--- src/rtl/axi4_lite_if.sv ---
// AXI4-Lite register-access interface; DUT side uses the slave modport.
interface axi4_lite_if #(
    parameter int unsigned ADDR_WIDTH = 16,
    parameter int unsigned DATA_WIDTH = 8
);
    logic [ADDR_WIDTH-1:0] awaddr;
    logic                  awvalid;
    logic                  awready;
    logic [DATA_WIDTH-1:0] wdata;
    logic                  wvalid;
    logic                  wready;
    logic [1:0]            bresp;
    logic                  bvalid;
    logic                  bready;
    logic [ADDR_WIDTH-1:0] araddr;
    logic                  arvalid;
    logic                  arready;
    logic [DATA_WIDTH-1:0] rdata;
    logic [1:0]            rresp;
    logic                  rvalid;
    logic                  rready;

    modport slave (
        input  awaddr, awvalid, wdata, wvalid, bready, araddr, arvalid, rready,
        output awready, wready, bresp, bvalid, arready, rdata, rresp, rvalid
    );

    modport master (
        output awaddr, awvalid, wdata, wvalid, bready, araddr, arvalid, rready,
        input  awready, wready, bresp, bvalid, arready, rdata, rresp, rvalid
    );
endinterface

--- src/rtl/cci_sccb_master.sv ---
// SCCB/I2C master: one AXI4-Lite access becomes one 16-bit-address CCI
// register transaction on open-drain SCL/SDA, answered with ACK status.
module cci_sccb_master #(
    parameter int unsigned CLK_FREQ = 74_250_000,
    parameter int unsigned I2C_FREQ = 400_000
) (
    input  logic       clk_i,
    input  logic       rst_i,
    axi4_lite_if.slave axil_i,
    input  logic [6:0] slave_addr_i,
    input  logic       sda_i,
    output logic       scl_oe_o,
    output logic       sda_oe_o,
    output logic       busy_o
);
    localparam int unsigned QTR  = CLK_FREQ / (4 * I2C_FREQ);
    localparam int unsigned QW   = (QTR > 1) ? $clog2(QTR) : 1;
    localparam logic [QW-1:0] QMAX = QW'(QTR - 1);

    typedef enum logic [3:0] {
        S_IDLE, S_START, S_DEV_W, S_REG_HI, S_REG_LO, S_DATA_WR,
        S_RSTART, S_DEV_R, S_DATA_RD, S_STOP, S_TBUF, S_RESP
    } state_t;

    state_t        r_state;
    logic [QW-1:0] r_qcnt;
    logic [1:0]    r_phase;
    logic [3:0]    r_bit;
    logic [15:0]   r_addr;
    logic [7:0]    r_data;
    logic [6:0]    r_dev;
    logic          r_wr, r_err;
    logic [7:0]    r_rx;
    logic          r_scl_oe, r_sda_oe, r_busy;
    logic          r_awready, r_arready;
    logic          r_bvalid, r_rvalid;
    logic [1:0]    r_bresp, r_rresp;
    logic [7:0]    r_rdata;

    logic       w_qend, w_bend, w_tx_state, w_wr_req, w_rd_req, w_resp_done;
    logic [1:0] w_nphase;
    logic [3:0] w_nbit;
    state_t     w_nstate;
    logic [7:0] w_byte;
    logic       w_scl, w_sda;

    assign w_qend      = (r_qcnt == QMAX);
    assign w_bend      = w_qend && (r_phase == 2'd3);
    assign w_nphase    = r_phase + 2'd1;
    assign w_wr_req    = axil_i.awvalid && axil_i.wvalid;
    assign w_rd_req    = axil_i.arvalid;
    assign w_resp_done = (r_bvalid && axil_i.bready) || (r_rvalid && axil_i.rready);
    assign w_tx_state  = (r_state == S_DEV_W) || (r_state == S_REG_HI) || (r_state == S_REG_LO)
                      || (r_state == S_DATA_WR) || (r_state == S_DEV_R);

    // Sequencing at bit boundaries; a NACK on any transmitted byte diverts to STOP.
    always_comb begin
        w_nstate = r_state;
        w_nbit   = r_bit;
        if (w_bend) begin
            case (r_state)
                S_START:  begin w_nstate = S_DEV_W; w_nbit = 4'd0; end
                S_RSTART: begin w_nstate = S_DEV_R; w_nbit = 4'd0; end
                S_STOP:   w_nstate = S_TBUF;
                S_TBUF:   w_nstate = S_RESP;
                S_DEV_W, S_REG_HI, S_REG_LO, S_DATA_WR, S_DEV_R, S_DATA_RD: begin
                    if (r_bit != 4'd8) begin
                        w_nbit = r_bit + 4'd1;
                    end else begin
                        w_nbit = 4'd0;
                        if (r_err || r_state == S_DATA_WR || r_state == S_DATA_RD)
                            w_nstate = S_STOP;
                        else if (r_state == S_DEV_W)
                            w_nstate = S_REG_HI;
                        else if (r_state == S_REG_HI)
                            w_nstate = S_REG_LO;
                        else if (r_state == S_REG_LO)
                            w_nstate = r_wr ? S_DATA_WR : S_RSTART;
                        else
                            w_nstate = S_DATA_RD;
                    end
                end
                default: ;
            endcase
        end
    end

    always_comb begin
        case (w_nstate)
            S_DEV_W:   w_byte = {r_dev, 1'b0};
            S_DEV_R:   w_byte = {r_dev, 1'b1};
            S_REG_HI:  w_byte = r_addr[15:8];
            S_REG_LO:  w_byte = r_addr[7:0];
            S_DATA_WR: w_byte = r_data;
            default:   w_byte = 8'h00;
        endcase
    end

    // Line levels for the quarter about to begin; SDA in byte states moves only at q0.
    always_comb begin
        w_scl = 1'b0;
        w_sda = r_sda_oe;
        case (w_nstate)
            S_START: begin
                w_scl = (w_nphase == 2'd3);
                w_sda = w_nphase[1];
            end
            S_RSTART: begin
                w_scl = (w_nphase == 2'd0) || (w_nphase == 2'd3);
                w_sda = w_nphase[1];
            end
            S_STOP: begin
                w_scl = (w_nphase == 2'd0);
                w_sda = (w_nphase != 2'd3);
            end
            S_DEV_W, S_REG_HI, S_REG_LO, S_DATA_WR, S_DEV_R: begin
                w_scl = (w_nphase == 2'd0) || (w_nphase == 2'd3);
                if (w_nphase == 2'd0)
                    w_sda = (w_nbit < 4'd8) ? ~w_byte[3'(4'd7 - w_nbit)] : 1'b0;
            end
            S_DATA_RD: begin
                w_scl = (w_nphase == 2'd0) || (w_nphase == 2'd3);
                w_sda = 1'b0;
            end
            default: w_sda = 1'b0;
        endcase
    end

    always_ff @(posedge clk_i) begin
        if (rst_i) begin
            r_state   <= S_IDLE;
            r_qcnt    <= '0;
            r_phase   <= 2'd0;
            r_bit     <= 4'd0;
            r_addr    <= 16'h0000;
            r_data    <= 8'h00;
            r_dev     <= 7'h00;
            r_wr      <= 1'b0;
            r_err     <= 1'b0;
            r_rx      <= 8'h00;
            r_scl_oe  <= 1'b0;
            r_sda_oe  <= 1'b0;
            r_busy    <= 1'b0;
            r_awready <= 1'b0;
            r_arready <= 1'b0;
            r_bvalid  <= 1'b0;
            r_rvalid  <= 1'b0;
            r_bresp   <= 2'b00;
            r_rresp   <= 2'b00;
            r_rdata   <= 8'h00;
        end else begin
            case (r_state)
                S_IDLE: begin
                    r_qcnt  <= '0;
                    r_phase <= 2'd0;
                    r_bit   <= 4'd0;
                    if (r_awready) begin
                        r_awready <= 1'b0;
                        r_addr    <= axil_i.awaddr;
                        r_data    <= axil_i.wdata;
                        r_dev     <= slave_addr_i;
                        r_wr      <= 1'b1;
                        r_busy    <= 1'b1;
                        r_state   <= S_START;
                    end else if (r_arready) begin
                        r_arready <= 1'b0;
                        r_addr    <= axil_i.araddr;
                        r_dev     <= slave_addr_i;
                        r_wr      <= 1'b0;
                        r_busy    <= 1'b1;
                        r_state   <= S_START;
                    end else if (w_wr_req) begin
                        r_awready <= 1'b1;
                    end else if (w_rd_req) begin
                        r_arready <= 1'b1;
                    end
                end
                // Ready is raised in the handshake cycle so the next accept lands right after it.
                S_RESP: begin
                    if (w_resp_done) begin
                        r_bvalid <= 1'b0;
                        r_rvalid <= 1'b0;
                        r_err    <= 1'b0;
                        r_busy   <= 1'b0;
                        r_state  <= S_IDLE;
                        if (w_wr_req)
                            r_awready <= 1'b1;
                        else if (w_rd_req)
                            r_arready <= 1'b1;
                    end
                end
                default: begin
                    r_qcnt <= w_qend ? '0 : r_qcnt + QW'(1);
                    if (w_qend) begin
                        r_phase  <= w_nphase;
                        r_scl_oe <= w_scl;
                        r_sda_oe <= w_sda;
                        r_state  <= w_nstate;
                        r_bit    <= w_nbit;
                    end
                    if (w_qend && r_phase == 2'd1) begin
                        if (w_tx_state && r_bit == 4'd8 && sda_i)
                            r_err <= 1'b1;
                        if (r_state == S_DATA_RD && r_bit != 4'd8)
                            r_rx <= {r_rx[6:0], sda_i};
                    end
                    if (w_bend && r_state == S_TBUF) begin
                        if (r_wr) begin
                            r_bvalid <= 1'b1;
                            r_bresp  <= r_err ? 2'b10 : 2'b00;
                        end else begin
                            r_rvalid <= 1'b1;
                            r_rresp  <= r_err ? 2'b10 : 2'b00;
                            r_rdata  <= r_err ? 8'h00 : r_rx;
                        end
                    end
                end
            endcase
        end
    end

    assign scl_oe_o       = r_scl_oe;
    assign sda_oe_o       = r_sda_oe;
    assign busy_o         = r_busy;
    assign axil_i.awready = r_awready;
    assign axil_i.wready  = r_awready;
    assign axil_i.arready = r_arready;
    assign axil_i.bvalid  = r_bvalid;
    assign axil_i.bresp   = r_bresp;
    assign axil_i.rvalid  = r_rvalid;
    assign axil_i.rresp   = r_rresp;
    assign axil_i.rdata   = r_rdata;
endmodule
--- src/flat_wrapper.sv ---
// flat-port wrapper written by rule: the top's interface ports become plain ports
module cci_sccb_master_flat 
#(
    parameter int unsigned CLK_FREQ = 74_250_000,
    parameter int unsigned I2C_FREQ = 400_000
)
  (clk_i, rst_i, slave_addr_i, sda_i, scl_oe_o, sda_oe_o, busy_o, axil_i_awaddr, axil_i_awvalid, axil_i_wdata, axil_i_wvalid, axil_i_bready, axil_i_araddr, axil_i_arvalid, axil_i_rready, axil_i_awready, axil_i_wready, axil_i_bresp, axil_i_bvalid, axil_i_arready, axil_i_rdata, axil_i_rresp, axil_i_rvalid);
  axi4_lite_if axil_i_i ();
  input  logic clk_i;
  input  logic rst_i;
  input  logic [6:0] slave_addr_i;
  input  logic sda_i;
  output logic scl_oe_o;
  output logic sda_oe_o;
  output logic busy_o;
  input wire logic [$bits(axil_i_i.awaddr)-1:0] axil_i_awaddr;
  input wire logic [$bits(axil_i_i.awvalid)-1:0] axil_i_awvalid;
  input wire logic [$bits(axil_i_i.wdata)-1:0] axil_i_wdata;
  input wire logic [$bits(axil_i_i.wvalid)-1:0] axil_i_wvalid;
  input wire logic [$bits(axil_i_i.bready)-1:0] axil_i_bready;
  input wire logic [$bits(axil_i_i.araddr)-1:0] axil_i_araddr;
  input wire logic [$bits(axil_i_i.arvalid)-1:0] axil_i_arvalid;
  input wire logic [$bits(axil_i_i.rready)-1:0] axil_i_rready;
  output wire logic [$bits(axil_i_i.awready)-1:0] axil_i_awready;
  output wire logic [$bits(axil_i_i.wready)-1:0] axil_i_wready;
  output wire logic [$bits(axil_i_i.bresp)-1:0] axil_i_bresp;
  output wire logic [$bits(axil_i_i.bvalid)-1:0] axil_i_bvalid;
  output wire logic [$bits(axil_i_i.arready)-1:0] axil_i_arready;
  output wire logic [$bits(axil_i_i.rdata)-1:0] axil_i_rdata;
  output wire logic [$bits(axil_i_i.rresp)-1:0] axil_i_rresp;
  output wire logic [$bits(axil_i_i.rvalid)-1:0] axil_i_rvalid;
  assign axil_i_i.awaddr = axil_i_awaddr;
  assign axil_i_i.awvalid = axil_i_awvalid;
  assign axil_i_i.wdata = axil_i_wdata;
  assign axil_i_i.wvalid = axil_i_wvalid;
  assign axil_i_i.bready = axil_i_bready;
  assign axil_i_i.araddr = axil_i_araddr;
  assign axil_i_i.arvalid = axil_i_arvalid;
  assign axil_i_i.rready = axil_i_rready;
  assign axil_i_awready = axil_i_i.awready;
  assign axil_i_wready = axil_i_i.wready;
  assign axil_i_bresp = axil_i_i.bresp;
  assign axil_i_bvalid = axil_i_i.bvalid;
  assign axil_i_arready = axil_i_i.arready;
  assign axil_i_rdata = axil_i_i.rdata;
  assign axil_i_rresp = axil_i_i.rresp;
  assign axil_i_rvalid = axil_i_i.rvalid;
  cci_sccb_master #(.CLK_FREQ(CLK_FREQ), .I2C_FREQ(I2C_FREQ)) u_core (.clk_i(clk_i), .rst_i(rst_i), .axil_i(axil_i_i), .slave_addr_i(slave_addr_i), .sda_i(sda_i), .scl_oe_o(scl_oe_o), .sda_oe_o(sda_oe_o), .busy_o(busy_o));
endmodule
--- config.mk ---
export PLATFORM = ihp-sg13g2
export DESIGN_NAME = cci_sccb_master_flat
export DESIGN_NICKNAME = d
export VERILOG_FILES = /design/src/rtl/axi4_lite_if.sv /design/src/rtl/cci_sccb_master.sv /design/src/flat_wrapper.sv
export SDC_FILE = /design/constraint.sdc
export NUM_CORES = 1
export LEC_CHECK = 0
export ABC_CLOCK_PERIOD_IN_PS = 1680
export BUFFER_PORTS_ARGS = -buffer_cell sg13g2_buf_2
export CORE_UTILIZATION = 52
export CTS_BUF_LIST = sg13g2_buf_16
export DETAILED_ROUTE_END_ITERATION = 8
export PLACE_DENSITY = 0.78
export SLEW_MARGIN = 20
export SYNTH_ARGS = -nofsm -noshare
export SYNTH_HDL_FRONTEND = slang
export SYNTH_SLANG_ARGS = --single-unit
--- constraint.sdc ---
create_clock -name clk_i -period 1.68 [get_ports clk_i]
set_input_delay 0.42 -clock clk_i [delete_from_list [all_inputs] [get_ports clk_i]]
set_output_delay 0.42 -clock clk_i [all_outputs]
set_load 0.02 [all_outputs]
==> results of run 1 <==
==> flip-flops by register name, indices dropped and copies added (netlist names), 2 cells and up <==
name and cells:
u_core.r_bit 4, u_core.r_rx 8, u_core.r_addr 16, u_core.r_phase 2
u_core.r_qcnt 6, u_core.r_data 8, u_core.r_dev 7, u_core.r_state 4
u_core.axil_i.rdata 8
==> metrics by stage <==
stage,cells,power (mW),setup TNS (ns),setup WS [ns]
global route,800,5.39,-0.449,-0.380
global placement,752,3.07,-0.179,-0.154
CTS,794,5.24,-0.210,-0.210
floorplan,619,2.90,-0.136,-0.136
finish,800,5.23,-0.276,-0.276
detailed placement,752,3.09,-0.330,-0.273
==> critical path, stage by stage, from the launching register on <==
cell and delay (ns):
sg13g2_dfrbpq_2 0.20, sg13g2_buf_2 0.09, sg13g2_nor3_2 0.14, sg13g2_nand2_2 0.09, sg13g2_buf_1 0.08, sg13g2_buf_1 0.06
sg13g2_buf_1 0.07, sg13g2_buf_1 0.09, sg13g2_a21oi_1 0.09, sg13g2_a221oi_1 0.16, sg13g2_or2_1 0.15, sg13g2_a221oi_1 0.13
sg13g2_buf_1 0.11, sg13g2_o21ai_1 0.07, sg13g2_a22oi_1 0.14, sg13g2_a21oi_2 0.06, sg13g2_o21ai_1 0.09
==> metal layers <==
metal	global-route usage	vias to the layer above	part of all wire
Metal3	0.133	199	0.37
Metal4	0.00738	4	0.068
Metal5	0	-	0.00071
Metal2	0.271	2034	0.57
Metal1	-	2341	-
==> cell usage after synthesis (all sizes together), types with 14 or more instances <==
cell type  number
inv            19
and2           18
nand2          66
mux2           31
buf            51
a22oi          14
a21oi          43
dfrbpq         74
nor2           69
o21ai          32
nand3          22
nor3           30
==> repair_timing <==
item	4_1_cts	5_1_grt
setup buffers	11	6
pin swaps	14	9
gates resized for setup	9	13
setup endpoints to repair	2	27
hold buffers	0	0
==> final cells by class <==
cell class,instances,share of cell area
inverter,19,0.00975
timing repair buffer,200,0.156
clock inverter,15,0.00756
tie,76,0.0511
multi-input combinational,399,0.368
clock buffer,17,0.0714
sequential,74,0.337
==> cells by family after synthesis <==
family,count (synthesis),share of synthesized area
compound gates,100,0.121
flops,74,0.443
buf+inv,70,0.0767
xor+xnor,10,0.0177
simple gates,258,0.271
other cells,2,0.00177
mux,31,0.0687
==> power by group <==
part / total, mW / internal [mW] / switching (mW)
Sequential: 2.58 / 2.53 / 0.0482
Combinational: 0.534 / 0.242 / 0.292
Clock: 2.12 / 1.48 / 0.636
Total: 5.23 / 4.25 / 0.976
==> final timing paths <==
| path | depth (start not counted) | end | slack [ns] |
|---|---|---|---|
| hold reg to reg | 2 | u_core.axil_i.rdata[0]$_SDFFE_PP0P_ | 0.29 |
| setup / recovery | 16 | u_core.sda_oe_o$_SDFFE_PP0P_ | -0.28 |
| hold / removal | 2 | u_core.axil_i.rdata[0]$_SDFFE_PP0P_ | 0.29 |
| setup reg to reg | 16 | u_core.sda_oe_o$_SDFFE_PP0P_ | -0.28 |
==> flow_results.xml, run 1 <==
<?xml version="1.0" encoding="UTF-8"?>
<metrics>
  <group name="outcome">
    <metric name="outcome" unit="">finished with violations</metric>
    <metric name="violations" unit="">max-fanout violations, negative setup slack</metric>
  </group>
  <group name="clock_tree">
    <metric name="ctsLongestPathBuffers" unit="">2</metric>
    <metric name="htreeDepth" unit="">4</metric>
    <metric name="cts_tree" unit="">done</metric>
    <metric name="clock_root_buffer" unit="">sg13g2_buf_16</metric>
    <metric name="worstSkewPairLatency" unit="ns">0.22</metric>
    <metric name="tritoncts_num_sinks" unit="">74</metric>
    <metric name="cts.reportedPaths.clkPinSlew" unit="ns">0.02</metric>
    <metric name="cts_made_buffers" unit="">17</metric>
  </group>
  <group name="synthesis">
    <metric name="synthDominantAreaCellType" unit="">sg13g2_dfrbpq_1</metric>
    <metric name="netlist_instances" unit="">545</metric>
    <metric name="ys_ff_latch" unit="">74</metric>
    <metric name="seq_area_frac_synth" unit="">0.443</metric>
    <metric name="yosys-top-cells-area" unit="">sg13g2_dfrbpq_1, sg13g2_mux2_1, sg13g2_nor2_1, sg13g2_nand2_1, sg13g2_a21oi_1</metric>
    <metric name="ys.flop_type" unit="">sg13g2_dfrbpq_1</metric>
    <metric name="synth_cell_types" unit="">37</metric>
    <metric name="ys.warnings.count" unit="">1</metric>
    <metric name="synthesis.area" unit="µm²">8180</metric>
    <metric name="synth.avg_cell_area" unit="µm²">15.0</metric>
    <metric name="synth_top_area_share" unit="">0.443</metric>
  </group>
  <group name="placement">
    <metric name="hpwlAfterDp" unit="mm">14.2</metric>
    <metric name="io_buffer_count" unit="">72</metric>
    <metric name="finalWeightedCongestion" unit="">0.519</metric>
    <metric name="postPlaceCellArea" unit="µm²">9730</metric>
  </group>
  <group name="timing">
    <metric name="final-max-slew-violation-count" unit="">0</metric>
    <metric name="timing.final.hold_violations" unit="">0</metric>
    <metric name="setup_viol" unit="">1</metric>
    <metric name="hold_slack" unit="ns">0.291</metric>
    <metric name="rsz0062_at_grt" unit="">true</metric>
    <metric name="tightest_slew" unit="ns">0.321</metric>
    <metric name="layout_setup_ws" unit="ns">-0.276</metric>
    <metric name="final_worst_path_cycle_share" unit="">1.16</metric>
    <metric name="final.min_clock_period" unit="ns">1.96</metric>
    <metric name="finalClockSkew" unit="ns">0.0167</metric>
    <metric name="slew_headroom" unit="">0.872</metric>
    <metric name="max_freq" unit="MHz">511</metric>
    <metric name="number_of_max_fanout_violations_in_the_final_report" unit="">1</metric>
  </group>
  <group name="floorplan">
    <metric name="core" unit="µm²">15100</metric>
    <metric name="dieArea" unit="µm²">25700</metric>
    <metric name="effective_utilization_at_floorplan" unit="">0.542</metric>
    <metric name="floorplan.io_pins" unit="">75</metric>
    <metric name="core.rowCount" unit="">32</metric>
    <metric name="die-width" unit="µm">160</metric>
    <metric name="die_y" unit="µm">160</metric>
    <metric name="nWellTaps" unit="">0</metric>
  </group>
  <group name="route">
    <metric name="dr_wl_metal4" unit="mm">1.25</metric>
    <metric name="route.layer.metal2.wl" unit="mm">10.4</metric>
    <metric name="wl_metal3" unit="mm">6.74</metric>
    <metric name="vias_per_cell" unit="">5.72</metric>
    <metric name="totalWireLength" unit="mm">18.4</metric>
    <metric name="dr_total_vias" unit="">4578</metric>
    <metric name="detailedRoute.firstPassIterationCount" unit="">4</metric>
    <metric name="drc_errors" unit="">0</metric>
    <metric name="antenna_left" unit="">0</metric>
    <metric name="drt_first_iter_violations" unit="">305</metric>
    <metric name="routedWlPerCell" unit="µm">23.0</metric>
  </group>
  <group name="min_path">
    <metric name="timing.hold.worst.start" unit="">u_core.axil_i.rdata[0]$_SDFFE_PP0P_</metric>
    <metric name="worst_min_path_class" unit="">flop to flop</metric>
  </group>
  <group name="cells_and_area">
    <metric name="ff_latch_area" unit="µm²">3630</metric>
    <metric name="finish.net_count" unit="">842</metric>
    <metric name="layout.cells.most_common_list" unit="">sg13g2_buf_1, sg13g2_buf_2, sg13g2_tiehi</metric>
    <metric name="n_fill_cell" unit="">689</metric>
    <metric name="multi_input_gate_area_in_the_final_layout" unit="µm²">3970</metric>
    <metric name="design_area" unit="µm²">10800</metric>
    <metric name="most_frequent_standard_cell_in_the_layout_excluding_fill_and_tap_cells" unit="">sg13g2_buf_1</metric>
    <metric name="layout-area-overhead-vs-synth" unit="%">31.9</metric>
    <metric name="final_core_utilization" unit="">0.715</metric>
    <metric name="insertedDiodeCount" unit="">0</metric>
    <metric name="drive_above_1_share" unit="">0.166</metric>
  </group>
  <group name="grt">
    <metric name="via_count_of_the_first_global_routing_pass" unit="">4585</metric>
    <metric name="grt_start_max_net_pins" unit="">17</metric>
    <metric name="global_route_wire_length_before_repair" unit="mm">29.4</metric>
    <metric name="antenna_violations_before_repair" unit="">0</metric>
    <metric name="groute.usage.overall" unit="">0.0986</metric>
    <metric name="grt.overflow.total" unit="">0</metric>
  </group>
  <group name="worst_setup_path">
    <metric name="worst_ep_arrival_time" unit="ns">2.04</metric>
    <metric name="timing.rr.start" unit="">u_core.r_state[2]$_SDFFE_PP0P_</metric>
    <metric name="setup.worst_path.class" unit="">flop to flop</metric>
    <metric name="worstSetupStartpointType" unit="">flop</metric>
    <metric name="critical_path.startpoint" unit="">u_core.r_state[2]$_SDFFE_PP0P_</metric>
    <metric name="timing.critical_path.required" unit="ns">1.76</metric>
    <metric name="cp-end-kind" unit="">flop</metric>
    <metric name="worstPathMaxFanout" unit="">6</metric>
  </group>
  <group name="pwr">
    <metric name="vdd_drop_max" unit="µV">10600</metric>
    <metric name="power.density_cell_area" unit="nW/µm²">485</metric>
    <metric name="p_leak" unit="nW">342</metric>
  </group>
  <group name="flow_run">
    <metric name="timing.max_cap.violations" unit="">0</metric>
  </group>
</metrics>
(Power assumes the default switching activity.)
==> run 2: changes to the inputs <==
--- a/config.mk
+++ b/config.mk
@@ -7,10 +7,9 @@
 export LEC_CHECK = 0
 export ABC_CLOCK_PERIOD_IN_PS = 1680
 export BUFFER_PORTS_ARGS = -buffer_cell sg13g2_buf_2
-export CORE_UTILIZATION = 52
+export CORE_UTILIZATION = 40
 export CTS_BUF_LIST = sg13g2_buf_16
 export DETAILED_ROUTE_END_ITERATION = 8
-export PLACE_DENSITY = 0.78
 export SLEW_MARGIN = 20
 export SYNTH_ARGS = -nofsm -noshare
 export SYNTH_HDL_FRONTEND = slang
==> flow_results.xml, run 2 (synthesis gave the netlist of run 1 again) <==
<?xml version="1.0" encoding="UTF-8"?>
<metrics>
  <group name="clock_tree">
    <metric name="cts_made_buffers" unit="">17</metric>
    <metric name="worstSkewPairLatency" unit="ns">0.22</metric>
    <metric name="ctsLongestPathBuffers" unit="">2</metric>
    <metric name="htreeDepth" unit="">4</metric>
    <metric name="tritoncts_num_sinks" unit="">74</metric>
    <metric name="clock_root_buffer" unit="">sg13g2_buf_16</metric>
    <metric name="cts.reportedPaths.clkPinSlew" unit="ns">0.02</metric>
    <metric name="cts_tree" unit="">done</metric>
  </group>
  <group name="grt">
    <metric name="groute.usage.overall" unit="">0.0779</metric>
    <metric name="antenna_violations_before_repair" unit="">0</metric>
    <metric name="via_count_of_the_first_global_routing_pass" unit="">4475</metric>
    <metric name="grt.overflow.total" unit="">0</metric>
    <metric name="global_route_wire_length_before_repair" unit="mm">28.1</metric>
    <metric name="grt_start_max_net_pins" unit="">17</metric>
  </group>
  <group name="outcome">
    <metric name="outcome" unit="">finished with violations</metric>
    <metric name="violations" unit="">max-fanout violations, negative setup slack</metric>
  </group>
  <group name="timing">
    <metric name="tightest_slew" unit="ns">0.269</metric>
    <metric name="hold_slack" unit="ns">0.291</metric>
    <metric name="final_worst_path_cycle_share" unit="">1.15</metric>
    <metric name="slew_headroom" unit="">0.893</metric>
    <metric name="number_of_max_fanout_violations_in_the_final_report" unit="">1</metric>
    <metric name="final-max-slew-violation-count" unit="">0</metric>
    <metric name="setup_viol" unit="">2</metric>
    <metric name="timing.final.hold_violations" unit="">0</metric>
    <metric name="final.min_clock_period" unit="ns">1.92</metric>
    <metric name="finalClockSkew" unit="ns">0.0111</metric>
    <metric name="max_freq" unit="MHz">520</metric>
    <metric name="layout_setup_ws" unit="ns">-0.244</metric>
    <metric name="rsz0062_at_grt" unit="">true</metric>
  </group>
  <group name="pwr">
    <metric name="comb_power_share" unit="">0.097</metric>
    <metric name="vdd_drop_max" unit="µV">4520</metric>
    <metric name="p_total" unit="mW">5.14</metric>
    <metric name="power.density_cell_area" unit="nW/µm²">484</metric>
    <metric name="p_leak" unit="nW">634</metric>
    <metric name="seq_power_share" unit="">0.501</metric>
    <metric name="cellInternalPower" unit="mW">4.22</metric>
    <metric name="switching_power_as_a_share_of_total_power" unit="">0.179</metric>
    <metric name="clock_power_share" unit="">0.402</metric>
    <metric name="switching_power" unit="mW">0.921</metric>
  </group>
  <group name="worst_setup_path">
    <metric name="regToRegEndpoint" unit="">u_core.sda_oe_o$_SDFFE_PP0P_</metric>
    <metric name="timing.critical_path.required" unit="ns">1.75</metric>
    <metric name="crit_chain" unit="">or2_1, or2_1, or4_1, a221oi_1, buf_8, mux2_1, a221oi_1, buf_1, o21ai_1, a22oi_1, a21oi_2, o21ai_1</metric>
    <metric name="critical_path.top_delay_family" unit="">compound AO/OA/AOI/OAI gates</metric>
    <metric name="cp-end-kind" unit="">flop</metric>
    <metric name="timing.rr.start" unit="">u_core.r_bit[1]$_SDFFE_PP0P_</metric>
    <metric name="path_buf_inv" unit="">2</metric>
    <metric name="worst_ep_arrival_time" unit="ns">2.00</metric>
    <metric name="reg2reg_slack" unit="ns">-0.24</metric>
    <metric name="worstPathMaxFanout" unit="">7</metric>
    <metric name="worstSetupStartpointType" unit="">flop</metric>
    <metric name="setup.worst_path.class" unit="">flop to flop</metric>
    <metric name="rr_worst_depth" unit="">12</metric>
    <metric name="critical_path.max_stage_delay" unit="ns">0.22</metric>
    <metric name="slowest_stage" unit="">sg13g2_a221oi_1</metric>
  </group>
  <group name="placement">
    <metric name="io_buffer_count" unit="">72</metric>
    <metric name="finalWeightedCongestion" unit="">0.514</metric>
    <metric name="dpl.cell_count" unit="">754</metric>
    <metric name="hpwlAfterDp" unit="mm">14.7</metric>
    <metric name="placement.setup.worst_slack" unit="ns">-0.227</metric>
  </group>
  <group name="floorplan">
    <metric name="floorplan.io_pins" unit="">75</metric>
    <metric name="effective_utilization_at_floorplan" unit="">0.411</metric>
    <metric name="core" unit="µm²">19900</metric>
    <metric name="die-width" unit="µm">178</metric>
    <metric name="nWellTaps" unit="">0</metric>
    <metric name="core.rowCount" unit="">37</metric>
    <metric name="die_y" unit="µm">178</metric>
    <metric name="dieArea" unit="µm²">31700</metric>
  </group>
  <group name="route">
    <metric name="totalWireLength" unit="mm">18.0</metric>
    <metric name="detailedRoute.firstPassIterationCount" unit="">4</metric>
    <metric name="dr_total_vias" unit="">4392</metric>
    <metric name="vias_per_cell" unit="">5.60</metric>
    <metric name="drc_errors" unit="">0</metric>
    <metric name="drt_first_iter_violations" unit="">241</metric>
    <metric name="routedWlPerCell" unit="µm">23.0</metric>
    <metric name="antenna_left" unit="">0</metric>
  </group>
  <group name="min_path">
    <metric name="worst_hold_path.endpoint" unit="">u_core.axil_i.rdata[7]$_SDFFE_PP0P_</metric>
    <metric name="timing.hold.worst.start" unit="">u_core.axil_i.rdata[7]$_SDFFE_PP0P_</metric>
    <metric name="worstHoldPathCells" unit="">2</metric>
    <metric name="worst_min_path_class" unit="">flop to flop</metric>
  </group>
  <group name="cells_and_area">
    <metric name="insertedDiodeCount" unit="">0</metric>
    <metric name="drive_above_1_share" unit="">0.153</metric>
    <metric name="most_frequent_standard_cell_in_the_layout_excluding_fill_and_tap_cells" unit="">sg13g2_buf_1</metric>
    <metric name="finish.net_count" unit="">835</metric>
    <metric name="ff_latch_area" unit="µm²">3630</metric>
    <metric name="final_core_utilization" unit="">0.533</metric>
    <metric name="multi_input_gate_area_in_the_final_layout" unit="µm²">3930</metric>
    <metric name="layout-area-overhead-vs-synth" unit="%">29.8</metric>
    <metric name="layout.cells.most_common_list" unit="">sg13g2_buf_1, sg13g2_buf_2, sg13g2_tiehi</metric>
    <metric name="number_of_flip_flops_under_the_largest_register_name" unit="">16</metric>
    <metric name="most_flop_heavy_register" unit="">u_core.r_addr</metric>
    <metric name="finalNonFillerCells" unit="">784</metric>
    <metric name="n_fill_cell" unit="">1173</metric>
  </group>
  <group name="flow_run">
    <metric name="timing.max_cap.violations" unit="">0</metric>
  </group>
</metrics>
run 2: final cells by class:
class	instances	area share
clock buffer	17	0.0726
clock inverter	6	0.00307
inverter	19	0.00991
multi-input combinational	399	0.370
sequential	74	0.342
tie	76	0.0519
timing repair buffer	193	0.151
run 2: how the worst max path moves through the flow:
stage,from,end,slack (ns),depth (start not counted)
after detailed placement,u_core.r_state[1]$_SDFFE_PP0P_,u_core.sda_oe_o$_SDFFE_PP0P_,-0.23,12
final,u_core.r_bit[1]$_SDFFE_PP0P_,u_core.sda_oe_o$_SDFFE_PP0P_,-0.24,12
after CTS,u_core.r_qcnt[3]$_SDFFE_PP0N_,u_core.sda_oe_o$_SDFFE_PP0P_,-0.22,11
after floorplan,u_core.r_phase[1]$_SDFFE_PP0P_,u_core.sda_oe_o$_SDFFE_PP0P_,-0.14,13
after global placement,u_core.r_bit[1]$_SDFFE_PP0P_,u_core.sda_oe_o$_SDFFE_PP0P_,-0.19,12
after global routing,u_core.r_phase[0]$_SDFFE_PP0P_,u_core.sda_oe_o$_SDFFE_PP0P_,-0.37,14
run 2: power by group through the flow:
stage	Sequential [mW]	Clock [mW]	Combinational (mW)
floorplan	2.57	0	0.324
global placement	2.59	0	0.483
detailed placement	2.59	0	0.495
CTS	2.57	2.10	0.499
global route	2.58	2.17	0.563
finish	2.57	2.07	0.501
run 2: tightest hold or removal path: stages, from the launching register on:
cell	delay (ns)
sg13g2_dfrbpq_1	0.17
sg13g2_nand2_1	0.03
sg13g2_a21oi_1	0.05
run 2: per-stage QoR:
stage          area (µm²)  setup TNS, ns
6_report            10600         -0.259
5_1_grt             10600         -0.527
4_1_cts             10600         -0.283
3_5_place_dp         9740         -0.273
3_3_place_gp         9740         -0.270
2_1_floorplan        8750         -0.136
run 2: repair_timing:
action                     in CTS  in global routing
hold buffers                    0                  0
pin swaps                       7                  7
hold endpoints to repair        0                  0
setup endpoints to repair       2                 10
setup buffers                   2                  5
resized for setup               0                 10
gates cloned                    0                  0
run 2: metal layers:
metal,track usage,routed length (µm)
Metal5,0,8
Metal4,0.00628,903
Metal3,0.116,7300
Metal2,0.198,9820
==> run 3: changes to the inputs <==
--- a/config.mk
+++ b/config.mk
@@ -5,6 +5,7 @@
 export SDC_FILE = /design/constraint.sdc
 export NUM_CORES = 1
 export LEC_CHECK = 0
+export ABC_AREA = 1
 export ABC_CLOCK_PERIOD_IN_PS = 1680
 export BUFFER_PORTS_ARGS = -buffer_cell sg13g2_buf_2
 export CORE_UTILIZATION = 40
==> flow_results.xml, run 3 <==
<?xml version="1.0" encoding="UTF-8"?>
<metrics>
  <group name="placement">
    <metric name="dpl.cell_count" unit="">806</metric>
    <metric name="hpwlAfterDp" unit="mm">13.9</metric>
    <metric name="io_buffer_count" unit="">72</metric>
    <metric name="finalWeightedCongestion" unit="">0.532</metric>
  </group>
  <group name="route">
    <metric name="drc_errors" unit="">0</metric>
    <metric name="antenna_left" unit="">0</metric>
    <metric name="detailedRoute.firstPassIterationCount" unit="">4</metric>
    <metric name="totalWireLength" unit="mm">17.9</metric>
    <metric name="dr_total_vias" unit="">4538</metric>
    <metric name="vias_per_cell" unit="">5.33</metric>
    <metric name="routedWlPerCell" unit="µm">21.0</metric>
    <metric name="drt_first_iter_violations" unit="">252</metric>
  </group>
  <group name="cells_and_area">
    <metric name="finalNonFillerCells" unit="">852</metric>
    <metric name="n_fill_cell" unit="">1072</metric>
    <metric name="drive_above_1_share" unit="">0.246</metric>
    <metric name="most_flop_heavy_register" unit="">u_core.r_addr</metric>
    <metric name="layout-area-overhead-vs-synth" unit="%">38.1</metric>
    <metric name="most_frequent_standard_cell_in_the_layout_excluding_fill_and_tap_cells" unit="">sg13g2_buf_1</metric>
    <metric name="layout.cells.most_common_list" unit="">sg13g2_buf_1, sg13g2_buf_2, sg13g2_tiehi</metric>
    <metric name="number_of_flip_flops_under_the_largest_register_name" unit="">16</metric>
    <metric name="insertedDiodeCount" unit="">0</metric>
    <metric name="finish.net_count" unit="">903</metric>
  </group>
  <group name="timing">
    <metric name="final-max-slew-violation-count" unit="">0</metric>
    <metric name="finalClockSkew" unit="ns">0.00665</metric>
    <metric name="timing.final.hold_violations" unit="">0</metric>
    <metric name="slew_headroom" unit="">0.868</metric>
    <metric name="number_of_max_fanout_violations_in_the_final_report" unit="">1</metric>
    <metric name="max_freq" unit="MHz">545</metric>
    <metric name="tightest_slew" unit="ns">0.332</metric>
    <metric name="final.min_clock_period" unit="ns">1.83</metric>
    <metric name="setup_viol" unit="">2</metric>
    <metric name="rsz0062_at_grt" unit="">true</metric>
    <metric name="layout_setup_ws" unit="ns">-0.153</metric>
    <metric name="final_worst_path_cycle_share" unit="">1.09</metric>
  </group>
  <group name="flow_run">
    <metric name="timing.max_cap.violations" unit="">0</metric>
  </group>
  <group name="pwr">
    <metric name="power.density_cell_area" unit="nW/µm²">564</metric>
    <metric name="vdd_drop_max" unit="µV">16100</metric>
    <metric name="p_total" unit="mW">6.13</metric>
    <metric name="p_leak" unit="nW">570</metric>
  </group>
  <group name="worst_setup_path">
    <metric name="crit_chain" unit="">nand2_1, inv_1, nand2_2, nor3_2, buf_8, nand2_2, nand3_1, nand2_2, inv_1, nand2_1, nor2_2, nand2_2, inv_2, nand2_2, nand3_1, nand2_2, nor2_2, nor2_2, nand2_2, nand2_2, nand2_2, a21oi_2</metric>
    <metric name="worstSetupStartpointType" unit="">flop</metric>
    <metric name="worstPathMaxFanout" unit="">6</metric>
    <metric name="critical_path.max_stage_delay" unit="ns">0.19</metric>
    <metric name="worst_ep_arrival_time" unit="ns">1.93</metric>
    <metric name="critPathMostFrequentCell" unit="">sg13g2_nand2_2</metric>
    <metric name="slowest_stage" unit="">sg13g2_dfrbpq_2</metric>
    <metric name="cp-end-kind" unit="">flop</metric>
    <metric name="path_buf_inv" unit="">4</metric>
    <metric name="setup.worst_path.class" unit="">flop to flop</metric>
    <metric name="timing.critical_path.required" unit="ns">1.78</metric>
    <metric name="critical_path.top_delay_family" unit="">simple AND/OR/NAND/NOR gates</metric>
  </group>
  <group name="grt">
    <metric name="antenna_violations_before_repair" unit="">0</metric>
    <metric name="grt_start_max_net_pins" unit="">17</metric>
    <metric name="global_route_wire_length_before_repair" unit="mm">28.2</metric>
    <metric name="grt.overflow.total" unit="">0</metric>
    <metric name="via_count_of_the_first_global_routing_pass" unit="">4571</metric>
    <metric name="groute.usage.overall" unit="">0.0800</metric>
  </group>
  <group name="clock_tree">
    <metric name="tritoncts_num_sinks" unit="">74</metric>
    <metric name="cts.reportedPaths.clkPinSlew" unit="ns">0.03</metric>
    <metric name="cts_made_buffers" unit="">17</metric>
    <metric name="cts_tree" unit="">done</metric>
    <metric name="hold_bufs_inserted_after_cts" unit="">0</metric>
    <metric name="htreeDepth" unit="">4</metric>
    <metric name="clock_root_buffer" unit="">sg13g2_buf_16</metric>
    <metric name="ctsLongestPathBuffers" unit="">2</metric>
    <metric name="worstSkewPairLatency" unit="ns">0.22</metric>
  </group>
  <group name="synthesis">
    <metric name="synth.avg_cell_area" unit="µm²">13.6</metric>
    <metric name="netlist_instances" unit="">577</metric>
    <metric name="synthDominantAreaCellType" unit="">sg13g2_dfrbpq_1</metric>
    <metric name="ys.flop_type" unit="">sg13g2_dfrbpq_1</metric>
    <metric name="synthesis.area" unit="µm²">7870</metric>
    <metric name="top_post_synthesis_cells_by_count" unit="">sg13g2_a21oi_1, sg13g2_dfrbpq_1, sg13g2_nor2_1</metric>
    <metric name="ys_ff_latch" unit="">74</metric>
    <metric name="ys.warnings.count" unit="">1</metric>
    <metric name="synth_cell_types" unit="">32</metric>
    <metric name="yosys-top-cells-area" unit="">sg13g2_dfrbpq_1, sg13g2_a21oi_1, sg13g2_nor2_1, sg13g2_nand2_1, sg13g2_o21ai_1</metric>
    <metric name="seq_area_frac_synth" unit="">0.461</metric>
    <metric name="synth_top_area_share" unit="">0.461</metric>
  </group>
  <group name="floorplan">
    <metric name="core.rowCount" unit="">36</metric>
    <metric name="dieArea" unit="µm²">30700</metric>
    <metric name="floorplan.io_pins" unit="">75</metric>
    <metric name="die_y" unit="µm">175</metric>
    <metric name="nWellTaps" unit="">0</metric>
    <metric name="effective_utilization_at_floorplan" unit="">0.414</metric>
    <metric name="die-width" unit="µm">175</metric>
    <metric name="core" unit="µm²">19000</metric>
  </group>
  <group name="outcome">
    <metric name="violations" unit="">max-fanout violations, negative setup slack</metric>
    <metric name="outcome" unit="">finished with violations</metric>
  </group>
  <group name="min_path">
    <metric name="worst_min_path_class" unit="">flop to flop</metric>
  </group>
</metrics>
==> run 3: final cells by class <==
cell class	count	area, µm²	share of cell area
timing repair buffer	206	1730	0.159
clock inverter	6	32.7	0.00300
clock buffer	17	771	0.0710
inverter	66	376	0.0346
tie	76	552	0.0508
multi-input combinational	407	3760	0.346
sequential	74	3640	0.335
==> run 3: worst reg2reg max path, delay by kind of cell (launching register included) <==
kind / cells / stage delay, ns
buffers and inverters: 4 / 0.27
AOI/OAI and AO/OA: 1 / 0.04
DFF: 1 / 0.19
and+or+nand+nor: 17 / 1.22
==> run 3: what timing repair did <==
item                                   CTS  global route
resized for setup                       27            38
setup endpoints to repair                2            36
pin swaps                               20            18
gates cloned                             0             0
setup buffers                           17             6
endpoints found under the hold margin    0             0
==> run 3: report_power, final <==
part | switching [mW] | total (mW) | internal, mW
Clock | 0.607 | 2.08 | 1.47
Combinational | 0.599 | 1.05 | 0.450
Sequential | 0.152 | 3.01 | 2.85
Total | 1.36 | 6.13 | 4.77
==> run 3: routing by layer <==
| metal | vias to the layer above | global-route usage | wire (µm) |
|---|---|---|---|
| Metal4 | 0 | 0.00147 | 790 |
| Metal1 | 2410 | - | - |
| Metal3 | 117 | 0.124 | 7670 |
| Metal2 | 2011 | 0.203 | 9440 |
| Metal5 | - | 0 | 0 |
==> run 3: path summary, 6_finish.rpt <==
check | startpoint | to | slack, ns | cells past startpoint
setup / recovery | u_core.r_qcnt[0]$_SDFFE_PP0N_ | u_core.sda_oe_o$_SDFFE_PP0P_ | -0.15 | 22
hold reg to reg | u_core.r_data[6]$_SDFFE_PP0P_ | u_core.r_data[6]$_SDFFE_PP0P_ | 0.29 | 2
hold / removal | u_core.r_data[6]$_SDFFE_PP0P_ | u_core.r_data[6]$_SDFFE_PP0P_ | 0.29 | 2
setup reg to reg | u_core.r_qcnt[0]$_SDFFE_PP0N_ | u_core.sda_oe_o$_SDFFE_PP0P_ | -0.15 | 22
==> run 3: stage by stage <==
stage / hold WS (ns) / util / setup TNS, ns / worst slack [ns] / cell area (µm²)
3_5_place_dp: 0.285 / 0.508 / -0.206 / -0.127 / 9660
2_1_floorplan: 0.266 / - / 0 / 0.0513 / 8410
6_report: 0.289 / 0.572 / -0.243 / -0.153 / 10900
5_1_grt: 0.297 / 0.572 / -0.535 / -0.277 / 10900
4_1_cts: 0.292 / 0.563 / -0.0985 / -0.0548 / 10700
3_3_place_gp: 0.286 / 0.508 / -0.147 / -0.109 / 9650
==> run 3: cell families (layout without fill, tap and decap cells) <==
kind of cell | count (synthesis) | count (layout) | synth area share
AND/OR/NAND/NOR | 260 | 260 | 0.279
AO/OA/AOI/OAI | 142 | 142 | 0.169
XOR/XNOR | 4 | 4 | 0.00738
buffers and inverters | 94 | 295 | 0.0797
flip-flops | 74 | 74 | 0.461
multiplexers | 1 | 1 | 0.00230
other | 2 | 76 | 0.00184
